[config.mk]
export PLATFORM = ihp-sg13g2
export DESIGN_NAME = cmd_handshake_tx
export DESIGN_NICKNAME = d
export VERILOG_FILES = /design/src/rtl/cmd_handshake_tx.sv
export SDC_FILE = /design/constraint.sdc
export NUM_CORES = 1
export LEC_CHECK = 0
export BUFFER_PORTS_ARGS = -buffer_cell sg13g2_buf_2
export CAP_MARGIN = 20
export CORE_MARGIN = 20
export CORE_UTILIZATION = 35
export DETAILED_ROUTE_END_ITERATION = 12
export PLACE_DENSITY = 0.52
export SYNTH_ARGS = -nofsm -noshare
export SYNTH_HDL_FRONTEND = slang
export SYNTH_SLANG_ARGS = --single-unit
[constraint.sdc]
create_clock -name clk_50MHz -period 1.5 [get_ports clk_50MHz]
set_clock_uncertainty 0.1 [all_clocks]
set_input_delay 0.225 -clock clk_50MHz [delete_from_list [all_inputs] [get_ports clk_50MHz]]
set_output_delay 0.225 -clock clk_50MHz [all_outputs]
set_load 0.03 [all_outputs]
[src/rtl/cmd_handshake_tx.sv]
// cmd_handshake_tx: queues command words in a circular FIFO and issues each one
// to a receiver over a four-phase req/ack handshake, with holdoff and timeout.
module cmd_handshake_tx #(
  parameter int WIDTH   = 3,
  parameter int DEPTH   = 4,
  parameter int HOLDOFF = 8,
  parameter int TIMEOUT = 16
) (
  input  logic                     clk_50MHz,
  input  logic                     rst_n,
  input  logic                     clk_5Hz,
  input  logic                     in_valid,
  input  logic [WIDTH-1:0]         in_instruction,
  output logic                     in_ready,
  input  logic                     ack,
  output logic                     req,
  output logic [WIDTH-1:0]         instruction,
  output logic [$clog2(DEPTH):0]   pending,
  output logic                     timeout_err
);
  localparam int AW = $clog2(DEPTH);
  typedef enum logic [1:0] {IDLE, HOLD, REQ, REL} state_t;
  state_t           r_state, w_state;
  logic [1:0]       r_ack_s, r_tick_s;
  logic             r_tick_d;
  logic [AW:0]      r_wp, r_rp;
  logic [WIDTH-1:0] r_mem [DEPTH];
  logic [7:0]       r_cnt, w_cnt, w_cnt_inc;
  logic [WIDTH-1:0] w_instr;
  logic             w_req, w_err, w_pop, w_push, w_tick, w_full, w_empty, w_ack;
  assign w_ack     = r_ack_s[1];
  assign w_tick    = r_tick_s[1] & ~r_tick_d;
  assign pending   = r_wp - r_rp;
  assign w_full    = pending == (AW+1)'(DEPTH);
  assign w_empty   = r_wp == r_rp;
  assign in_ready  = ~w_full;
  // a pop frees a slot in the same cycle, so a full FIFO can still take a word then
  assign w_push    = in_valid & (~w_full | w_pop);
  assign w_cnt_inc = (r_cnt == 8'hff) ? r_cnt : r_cnt + 8'd1;
  always_comb begin
    w_state = r_state;
    w_cnt   = r_cnt;
    w_req   = req;
    w_instr = instruction;
    w_err   = timeout_err;
    w_pop   = 1'b0;
    case (r_state)
      IDLE: if (!w_empty && !w_ack) begin
        w_state = HOLD;
        w_cnt   = '0;
      end
      HOLD: if (int'(r_cnt) >= HOLDOFF) begin
        w_state = REQ;
        w_cnt   = '0;
        w_req   = 1'b1;
        w_instr = r_mem[r_rp[AW-1:0]];
      end else if (w_tick) w_cnt = w_cnt_inc;
      REQ: if (w_ack) begin
        w_state = REL;
        w_req   = 1'b0;
        w_pop   = 1'b1;
      end else if (w_tick && int'(w_cnt_inc) >= TIMEOUT) begin
        w_state = HOLD;
        w_req   = 1'b0;
        w_cnt   = '0;
        w_err   = 1'b1;
      end else if (w_tick) w_cnt = w_cnt_inc;
      REL: if (!w_ack) begin
        w_state = IDLE;
        w_instr = '0;
      end
    endcase
  end
  always_ff @(posedge clk_50MHz or negedge rst_n) begin
    if (!rst_n) begin
      r_state     <= IDLE;
      r_ack_s     <= '0;
      r_tick_s    <= '0;
      r_tick_d    <= 1'b0;
      r_wp        <= '0;
      r_rp        <= '0;
      r_cnt       <= '0;
      req         <= 1'b0;
      instruction <= '0;
      timeout_err <= 1'b0;
    end else begin
      r_state     <= w_state;
      r_ack_s     <= {r_ack_s[0], ack};
      r_tick_s    <= {r_tick_s[0], clk_5Hz};
      r_tick_d    <= r_tick_s[1];
      r_wp        <= r_wp + (AW+1)'(w_push);
      r_rp        <= r_rp + (AW+1)'(w_pop);
      r_cnt       <= w_cnt;
      req         <= w_req;
      instruction <= w_instr;
      timeout_err <= w_err;
    end
  end
  always_ff @(posedge clk_50MHz)
    if (w_push) r_mem[r_wp[AW-1:0]] <= in_instruction;
endmodule
==> flow_metrics.env, run 1 <==
export IMPL_initial_core_util_pct=36.4
export IMPL_ys_types=33
export IMPL_min_period_ns=1.36
export IMPL_syn_inst=158
export IMPL_antenna_found_initial=0
export IMPL_place_area_sq_um=3500
export IMPL_cts_path_max_buffers=2
export IMPL_finalCritPeriodShare_pct=90.5
export IMPL_drive_gt1_share_pct=16.3
export IMPL_post_drt_via_cell_ratio=6.14
export IMPL_ys_seq_elements=38
export IMPL_setup_tns_ns=0
export IMPL_max_freq_mhz=737
export IMPL_cp_slowest_cell="dfrbpq_2"
export IMPL_wl_metal4_um=83
export IMPL_dieArea_sq_um=19000
export IMPL_crit_type="flop to output port"
export IMPL_gp_congestion=0.496
export IMPL_core_area_sq_um=9210
export IMPL_tap_cells=0
export IMPL_clk_latency_ns=0.23
export IMPL_ant_nets=0
export IMPL_crit_required_ns=1.17
export IMPL_drt_iter0_drc=35
export IMPL_hold_viol_final=0
export IMPL_drv_fanout=0
export IMPL_arrival_ns=1.03
export IMPL_die_h_um=138
export IMPL_cts_sinks=38
export IMPL_first_pass_iters=4
export IMPL_wl_per_cell_um=26.0
export IMPL_chipWidth_um=138
export IMPL_dp_cells=189
export IMPL_cp_start_kind="flop"
export IMPL_rsz0062_at_grt="no"
export IMPL_grt_pass1_vias=1298
export IMPL_cts_htree_levels=3
export IMPL_yosysWarningCount=1
export IMPL_syn_cell_area_sq_um=3350
export IMPL_cellPowerDensity_nw_per_um2=942
export IMPL_vias=1241
export IMPL_area_delta_synth_final_pct=9.70
export IMPL_ir_drop_v=0.00771
export IMPL_hp_class="flop to flop"
export IMPL_wirelength_metal2_um=2950
export IMPL_setup_viol=0
export IMPL_layout_cells_non_filler=202
export IMPL_overflow=0
export IMPL_drc=0
export IMPL_portBuffers=16
export IMPL_tritoncts="built"
export IMPL_diodes=0
export IMPL_stdcell_area_sq_um=3670
export IMPL_post_dp_hpwl_um=4110
export IMPL_grt_max_degree=9
export IMPL_cpPeakStageDelay_ns=0.22
export IMPL_fin_nets=210
export IMPL_grtUsageTotal_pct=4.09
export IMPL_total_power_mw=3.46
export IMPL_status="finished clean"
export IMPL_slew_viol_final=0
export IMPL_routed_wl_um=5260
export IMPL_crit_path_end_kind="output port"
export IMPL_cts_root_buf="buf_4"
export IMPL_worst_pin_slew_ns=0.254
export IMPL_crit_fanout=6
export IMPL_numCtsBuffers=9
export IMPL_clk_pin_slew_worst_paths_ns=0.04
export IMPL_grt_pass1_wl_um=8380
export IMPL_postCtsSetupRepairBufs=0
export IMPL_seq_area_frac_synth_pct=55.6
export IMPL_crit_chain="inv_1 > nand2_1 > nor2_1 > o21ai_1 > xnor2_1 > buf_2"
export IMPL_max_slew_margin_pct=89.9
export IMPL_num_io_pins=17
export IMPL_rows=25
export IMPL_drv_cap=0
export IMPL_n_fill_cell=570
export IMPL_avgSynthCellArea_sq_um=21.2
export IMPL_wl_metal3_um=2230
export IMPL_leakagePower_nw=363
-- kinds of logic after synthesis --
family	count (synthesis)	synth area share (%)
AND/OR/NAND/NOR	52	14.9
buffers and inverters	14	5.85
XOR/XNOR	12	5.20
AO/OA/AOI/OAI	26	8.29
other	1	0.217
multiplexers	15	9.92
flip-flops	38	55.6
-- final cells by class --
| type | count | area [sq um] | area share, % |
|---|---|---|---|
| flip-flops and latches | 38 | 1860 | 50.7 |
| multi-input cells | 105 | 1280 | 34.9 |
| inverters | 7 | 39.9 | 1.09 |
| repair buffers | 29 | 258 | 7.02 |
| tie cells | 12 | 87.1 | 2.37 |
| clock buffers | 9 | 131 | 3.56 |
| clock inverters | 2 | 10.9 | 0.296 |
-- metrics by stage --
| step | setup WS, ns | hold WS [ns] | util (%) |
|---|---|---|---|
| after floorplan | 0.262 | 0.0836 | - |
| after global placement | 0.269 | 0.0844 | 38.0 |
| after detailed placement | 0.191 | 0.0842 | 38.0 |
| after CTS | 0.0658 | 0.0950 | 39.9 |
| after global routing | 0.0198 | 0.0952 | 39.9 |
| final | 0.142 | 0.0944 | 39.9 |
-- metal layers --
layer,track usage (%),share of wire [%],up-vias
Metal1,-,-,668
Metal2,10.7,56,559
Metal3,6.25,42,14
Metal4,0,1.6,0
Metal5,0,0,-
-- layout by cell type (no fill, tap or decap) --
| cell type | count |
|---|---|
| nand2b_1 | 3 |
| inv_1 | 8 |
| a21oi_1 | 6 |
| mux2_1 | 12 |
| mux4_1 | 3 |
| a221oi_1 | 2 |
| buf_4 | 9 |
| buf_2 | 16 |
| nand2_2 | 1 |
| dlygate4sd3_1 | 2 |
| tiehi | 12 |
| nor2b_1 | 4 |
| buf_1 | 11 |
| nand4_1 | 6 |
| dfrbpq_1 | 37 |
| nor3_2 | 3 |
| and2_1 | 6 |
| a21oi_2 | 1 |
| or4_1 | 1 |
| and3_1 | 1 |
| a22oi_1 | 6 |
| xor2_1 | 2 |
| or2_1 | 2 |
| nand2_1 | 8 |
| o21ai_1 | 7 |
| nand3b_1 | 1 |
| nor3_1 | 3 |
| dfrbpq_2 | 1 |
| inv_2 | 1 |
| nor4_2 | 1 |
| a21o_1 | 4 |
| nand3_1 | 2 |
| xnor2_1 | 10 |
| nor2_1 | 10 |
-- cells in the mapped netlist, drive strengths merged --
| cell | n | share of area [%] |
|---|---|---|
| a21o | 4 | 1.5 |
| a21oi | 7 | 2.1 |
| a221oi | 2 | 0.87 |
| a22oi | 6 | 1.9 |
| and2 | 6 | 1.6 |
| and3 | 1 | 0.38 |
| buf | 7 | 4.7 |
| dfrbpq | 38 | 56 |
| inv | 7 | 1.2 |
| mux2 | 12 | 6.5 |
| mux4 | 3 | 3.4 |
| nand2 | 9 | 2.1 |
| nand2b | 3 | 0.81 |
| nand3 | 2 | 0.54 |
| nand3b | 1 | 0.38 |
| nand4 | 6 | 2.0 |
| nor2 | 10 | 2.2 |
| nor2b | 4 | 1.1 |
| nor3 | 6 | 2.3 |
| nor4 | 1 | 0.65 |
| o21ai | 7 | 1.9 |
| or2 | 2 | 0.54 |
| or4 | 1 | 0.43 |
| tiehi | 1 | 0.22 |
| xnor2 | 10 | 4.3 |
| xor2 | 2 | 0.87 |
-- what timing repair did --
item | in CTS | in global routing
resized for setup | 0 | 1
setup endpoints to repair | 0 | 1
hold buffers | 2 | 0
hold endpoints to repair | 2 | 0
-- sequential cells by signal, summed over array words and instances, names as in the netlist --
register / count
r_rp: 3
r_tick_s: 2
r_state: 2
instruction: 3
r_ack_s: 2
timeout_err: 1
req: 1
r_wp: 3
r_cnt: 8
r_mem: 12
r_tick_d: 1
-- report_power, final --
group / switching (mW) / internal (mW)
logic: 0.557 / 0.496
clock network: 0.225 / 0.224
registers: 0.161 / 1.80
total: 0.943 / 2.52
-- critical path: cells and delay by family (launching register included) --
family	cells	cell delay (ns)
AO/OA/AOI/OAI	1	0.08
XOR/XNOR	1	0.10
buffers and inverters	2	0.22
flip-flops	1	0.22
AND/OR/NAND/NOR	2	0.19
-- final timing paths --
path | endpoint | start | slack (ns) | cells past startpoint
worst max-delay path | pending[2] | r_wp[0] | 0.14 | 6
worst max register to register | r_cnt[3] | r_wp[1] | 0.15 | 5
worst min-delay path | r_ack_s[1] | r_ack_s[0] | 0.09 | 0
worst min register to register | r_ack_s[1] | r_ack_s[0] | 0.09 | 0
max in group asynchronous | r_tick_s[1] | rst_n | 0.85 | 2
min in group asynchronous | r_state[1] | rst_n | 0.16 | 1
No activity file was read; power rests on OpenSTA's default activity.
==> inputs of run 2 (changes only) <==
--- a/config.mk
+++ b/config.mk
@@ -7,6 +7,7 @@
 export LEC_CHECK = 0
 export BUFFER_PORTS_ARGS = -buffer_cell sg13g2_buf_2
 export CAP_MARGIN = 20
+export CORE_ASPECT_RATIO = 1.25
 export CORE_MARGIN = 20
 export CORE_UTILIZATION = 35
 export DETAILED_ROUTE_END_ITERATION = 12
==> run 2 against run 1 <==
  * Count of clock-buffer cells in the layout did not move
  * Flip-flop and latch count is the same
  * Global-route usage rose by 0.099 points
  * Non-clock buffer count is 4 lower
  * Clock power rose by 0.9%
  * First-iteration DRC count is 31% higher
  * Utilization fell by 0.26 points
  * Maximum frequency fell by 2.4%
  * Design area is 0.79% lower
  * Critical path depth shrank 3
  * Die area rose by 0.25%
  * Critical path type unchanged
  * Largest power group unchanged
==> flow_metrics.env, run 2 (same netlist as run 1, synthesis figures left out) <==
export IMPL_globalRoute_busiestLayer="Metal2"
export IMPL_area_delta_synth_final_pct=8.83
export IMPL_final_common_cell="dfrbpq_1"
export IMPL_holdPathEnd="r_tick_s[1]"
export IMPL_min_period_ns=1.39
export IMPL_grt_use_metal4_pct=0
export IMPL_cellPowerDensity_nw_per_um2=947
export IMPL_drt_iter0_drc=46
export IMPL_fin_nets=206
export IMPL_worstHoldStart="r_tick_s[0]"
export IMPL_die_h_um=149
export IMPL_max_freq_mhz=719
export IMPL_finalCritPeriodShare_pct=92.7
export IMPL_crit_required_ns=1.17
export IMPL_hold_viol_final=0
export IMPL_grt_pass1_wl_um=8400
export IMPL_arrival_ns=1.07
export IMPL_chipWidth_um=127
export IMPL_numCtsBuffers=9
export IMPL_tap_cells=0
export IMPL_setup_tns_ns=0
export IMPL_rsz0062_at_grt="no"
export IMPL_slew_viol_final=0
export IMPL_cts_path_max_buffers=2
export IMPL_clk_latency_ns=0.23
export IMPL_timing_rr_end="r_cnt[3]"
export IMPL_portBuffers=16
export IMPL_clk_pin_slew_worst_paths_ns=0.04
export IMPL_leakagePower_nw=363
export IMPL_rows=28
export IMPL_post_dp_hpwl_um=4050
export IMPL_overflow=0
export IMPL_cts_root_buf="buf_4"
export IMPL_drc=0
export IMPL_worst_pin_slew_ns=0.402
export IMPL_gp_congestion=0.474
export IMPL_r2r_start="r_rp[1]"
export IMPL_drv_cap=0
export IMPL_cp_start_kind="flop"
export IMPL_status="finished clean"
export IMPL_diodes=0
export IMPL_crit_type="flop to output port"
export IMPL_routed_wl_um=5210
export IMPL_grt_max_degree=9
export IMPL_max_slew_margin_pct=84.0
export IMPL_tritoncts="built"
export IMPL_crit_path_end_kind="output port"
export IMPL_dieArea_sq_um=19000
export IMPL_setup_viol=0
export IMPL_antenna_found_initial=0
export IMPL_core_area_sq_um=9200
export IMPL_initial_core_util_pct=36.4
export IMPL_post_drt_via_cell_ratio=6.30
export IMPL_largest_register_ffs=12
export IMPL_wl_per_cell_um=26.3
export IMPL_vias=1247
export IMPL_cts_sinks=38
export IMPL_layout_common_cells="37 x dfrbpq_1, 16 x buf_2, 12 x mux2_1, 12 x tiehi"
export IMPL_stdcell_area_sq_um=3640
export IMPL_cts_htree_levels=3
export IMPL_drv_fanout=0
export IMPL_first_pass_iters=4
export IMPL_metal2_usage_pct=12.4
export IMPL_r2r_slack_ns=0.14
export IMPL_holdPathStages=0
export IMPL_hp_class="flop to flop"
export IMPL_ant_nets=0
export IMPL_crit_fanout=8
export IMPL_grt_metal3_usage_pct=5.27
export IMPL_ir_drop_v=0.00484
export IMPL_grt_pass1_vias=1269
export IMPL_drive_gt1_share_pct=16.7
export IMPL_grtUsageTotal_pct=4.19
export IMPL_reg2reg_depth=5
export IMPL_place_area_sq_um=3470
export IMPL_num_io_pins=17
run 2: changes by cell type in the layout (fill, tap and decap cells not counted):
| cell | previous run | this run |
|---|---|---|
| buf_1 | 11 | 7 |
run 2: metal layers:
metal | wire length, um | vias to the layer above | share of wire [%]
Metal5 | 0 | - | 0
Metal4 | 96 | 0 | 1.8
Metal3 | 1940 | 18 | 37
Metal2 | 3170 | 572 | 61
Metal1 | - | 657 | -
run 2: worst max path at each step:
stage,cells after the start,slack (ns),start,endpoint
final,3,0.11,r_rp[1],pending[1]
after global routing,6,0.01,r_wp[0],pending[2]
after CTS,6,0.02,r_wp[0],pending[2]
after detailed placement,5,0.17,r_rp[1],r_cnt[3]
after global placement,4,0.19,r_rp[1],r_mem[3][1]
after floorplan,8,0.26,r_rp[0],r_cnt[3]
run 2: worst max-delay path, cell delays in order, from the launching register on:
cell and delay, ns:
dfrbpq_1 0.31, xor2_1 0.25, xnor2_1 0.14, buf_2 0.15
run 2: repair_timing:
action / in CTS / in global routing
setup endpoints to repair: 0 / 1
setup buffers: 0 / 0
endpoints found under the hold margin: 2 / 0
resized for setup: 0 / 1
hold buffers: 2 / 0
run 2: stage by stage:
step / utilization (%) / cells / power (mW) / hold slack (ns) / worst slack, ns
floorplan: - / 169 / 2.84 / 0.0836 / 0.262
global placement: 37.7 / 185 / 2.99 / 0.0837 / 0.189
detailed placement: 37.7 / 185 / 3.02 / 0.0866 / 0.169
CTS: 39.6 / 198 / 3.48 / 0.0984 / 0.0184
global route: 39.6 / 198 / 3.62 / 0.0953 / 0.0119
finish: 39.6 / 198 / 3.45 / 0.0988 / 0.110
run 2: layout make-up:
cell class	instances	area [sq um]
Sequential cell	38	1860
Multi-Input combinational cell	105	1280
Clock buffer	9	131
Fill cell	573	5550
Timing Repair Buffer	25	229
Inverter	7	39.9
Tie cell	12	87.1
Clock inverter	2	10.9
run 2: power by group:
group,total (mW),switching [mW],internal (mW)
Clock,0.453,0.229,0.224
Combinational,1.02,0.534,0.486
Sequential,1.98,0.180,1.80
Total,3.45,0.943,2.51
==> inputs of run 3 (changes only) <==
--- a/config.mk
+++ b/config.mk
@@ -11,7 +11,7 @@
 export CORE_MARGIN = 20
 export CORE_UTILIZATION = 35
 export DETAILED_ROUTE_END_ITERATION = 12
-export PLACE_DENSITY = 0.52
+export PLACE_DENSITY = 0.59
 export SYNTH_ARGS = -nofsm -noshare
 export SYNTH_HDL_FRONTEND = slang
 export SYNTH_SLANG_ARGS = --single-unit
==> run 3 against run 2 <==
  * Combinational power is essentially flat
  * Global-route usage shrank 0.087 points
  * Sequential share of layout area shrank 0.25 points
  * Design area grew 0.50%
  * Non-clock buffer count grew 2
  * Final cell count grew 1.0%
  * Via count shrank 2.9%
  * Power grew 0.36%
  * Critical path type unchanged
  * Largest cell class unchanged
  * Highest routed layer unchanged
==> flow_metrics.env, run 3 (same netlist as run 1, synthesis figures left out) <==
export IMPL_r2r_start="r_wp[2]"
export IMPL_crit_chain="inv_1 > nand2_2 > nor2_1 > o21ai_1 > xnor2_1 > buf_2"
export IMPL_p_comb_share_pct=30.0
export IMPL_fin_nets=208
export IMPL_crit_type="flop to output port"
export IMPL_grt_pass1_vias=1267
export IMPL_area_delta_synth_final_pct=9.38
export IMPL_die_h_um=149
export IMPL_clk_latency_ns=0.23
export IMPL_hold_viol_final=0
export IMPL_drv_fanout=0
export IMPL_cts_root_buf="buf_4"
export IMPL_min_period_ns=1.38
export IMPL_routed_wl_um=5150
export IMPL_initial_core_util_pct=36.4
export IMPL_ir_drop_v=0.00440
export IMPL_rsz0062_at_grt="no"
export IMPL_cts_htree_levels=3
export IMPL_layout_common_cells="37 x dfrbpq_1, 16 x buf_2, 12 x mux2_1, 12 x tiehi"
export IMPL_post_drt_via_cell_ratio=6.06
export IMPL_drv_cap=0
export IMPL_cp_start_kind="flop"
export IMPL_r2r_slack_ns=0.15
export IMPL_gp_congestion=0.486
export IMPL_hp_class="primary input to async pin"
export IMPL_diodes=0
export IMPL_grtUsageTotal_pct=4.11
export IMPL_portBuffers=16
export IMPL_antenna_found_initial=0
export IMPL_rows=28
export IMPL_status="finished clean"
export IMPL_ant_nets=0
export IMPL_chipWidth_um=127
export IMPL_max_freq_mhz=726
export IMPL_setup_viol=0
export IMPL_crit_fanout=6
export IMPL_num_io_pins=17
export IMPL_final_common_cell="dfrbpq_1"
export IMPL_max_slew_margin_pct=89.4
export IMPL_crit_family="flip-flops"
export IMPL_grt_pass1_wl_um=8180
export IMPL_timing_rr_end="r_mem[3][0]"
export IMPL_arrival_ns=1.05
export IMPL_worst_pin_slew_ns=0.266
export IMPL_largest_register_ffs=12
export IMPL_leakagePower_nw=360
export IMPL_p_clk_share_pct=13.4
export IMPL_place_area_sq_um=3480
export IMPL_crit_required_ns=1.17
export IMPL_core_area_sq_um=9200
export IMPL_cts_sinks=38
export IMPL_cpPeakStageDelay_ns=0.24
export IMPL_drc=0
export IMPL_setup_tns_ns=0
export IMPL_slew_viol_final=0
export IMPL_tritoncts="built"
export IMPL_grt_max_degree=9
export IMPL_reg2reg_depth=5
export IMPL_drive_gt1_share_pct=17.0
export IMPL_cp_slowest_cell="dfrbpq_2"
export IMPL_numCtsBuffers=9
export IMPL_crit_path_end_kind="output port"
export IMPL_drt_iter0_drc=38
export IMPL_cellPowerDensity_nw_per_um2=946
export IMPL_cp_num_buf_inv=2
export IMPL_overflow=0
export IMPL_cts_path_max_buffers=2
export IMPL_vias=1211
export IMPL_switchingPower_mw=0.950
export IMPL_wl_per_cell_um=25.8
export IMPL_clk_pin_slew_worst_paths_ns=0.04
export IMPL_dieArea_sq_um=19000
export IMPL_first_pass_iters=4
export IMPL_finalCritPeriodShare_pct=91.8
export IMPL_p_int_mw=2.51
export IMPL_seqPwrFrac_pct=56.6
export IMPL_stdcell_area_sq_um=3660
export IMPL_post_dp_hpwl_um=3870
export IMPL_crit_start="r_wp[0]"
export IMPL_tap_cells=0
export IMPL_p_sw_share_pct=27.4
[run 3: stage by stage]
stage / setup WS [ns] / std cells / power, mW / util (%) / hold WS (ns)
after floorplan: 0.262 / 169 / 2.84 / - / 0.0836
after global placement: 0.159 / 187 / 3.00 / 37.9 / 0.0842
after detailed placement: 0.152 / 187 / 3.01 / 37.9 / 0.0842
after CTS: 0.0192 / 200 / 3.48 / 39.8 / 0.0832
after global routing: 0.00393 / 200 / 3.63 / 39.8 / 0.0775
final: 0.123 / 200 / 3.46 / 39.8 / 0.0901
[run 3: final cells by class]
class / count / area, sq um
Sequential cell: 38 / 1860
Tie cell: 12 / 87.1
Timing Repair Buffer: 27 / 243
Multi-Input combinational cell: 105 / 1290
Clock buffer: 9 / 131
Inverter: 7 / 39.9
Fill cell: 586 / 5530
Clock inverter: 2 / 10.9
[run 3: worst reg2reg max path: stages, from the launching register on]
cell and delay (ns):
dfrbpq_1 0.21, xor2_1 0.25, nand4_1 0.22, nand4_1 0.11, buf_1 0.16, mux2_1 0.19
[run 3: worst max-delay path by stage]
stage	endpoint	slack, ns	cells past startpoint
floorplan	r_cnt[3]	0.26	8
global placement	r_mem[3][2]	0.16	5
detailed placement	r_mem[3][2]	0.15	5
CTS	pending[2]	0.02	6
global route	pending[2]	0.004	6
finish	pending[2]	0.12	6
[run 3: what timing repair did]
item                                    4_1_cts  5_1_grt
hold endpoints to repair                      2        0
gates resized for setup                       0        2
setup buffers                                 0        0
endpoints found under the setup margin        0        2
hold buffers                                  2        0
[run 3: layer usage]
metal / track usage, % / wire [um] / vias up
Metal1: - / - / 660
Metal5: 0 / 0 / -
Metal4: 0 / 44 / 0
Metal3: 5.79 / 2000 / 10
Metal2: 11.3 / 3100 / 541
[run 3: power by group through the flow]
stage	combinational [mW]	clock, mW	sequential, mW
6_report	1.04	0.462	1.96
5_1_grt	1.14	0.512	1.98
3_5_place_dp	1.04	0	1.97
3_3_place_gp	1.03	0	1.97
2_1_floorplan	0.888	0	1.95
4_1_cts	1.05	0.472	1.96
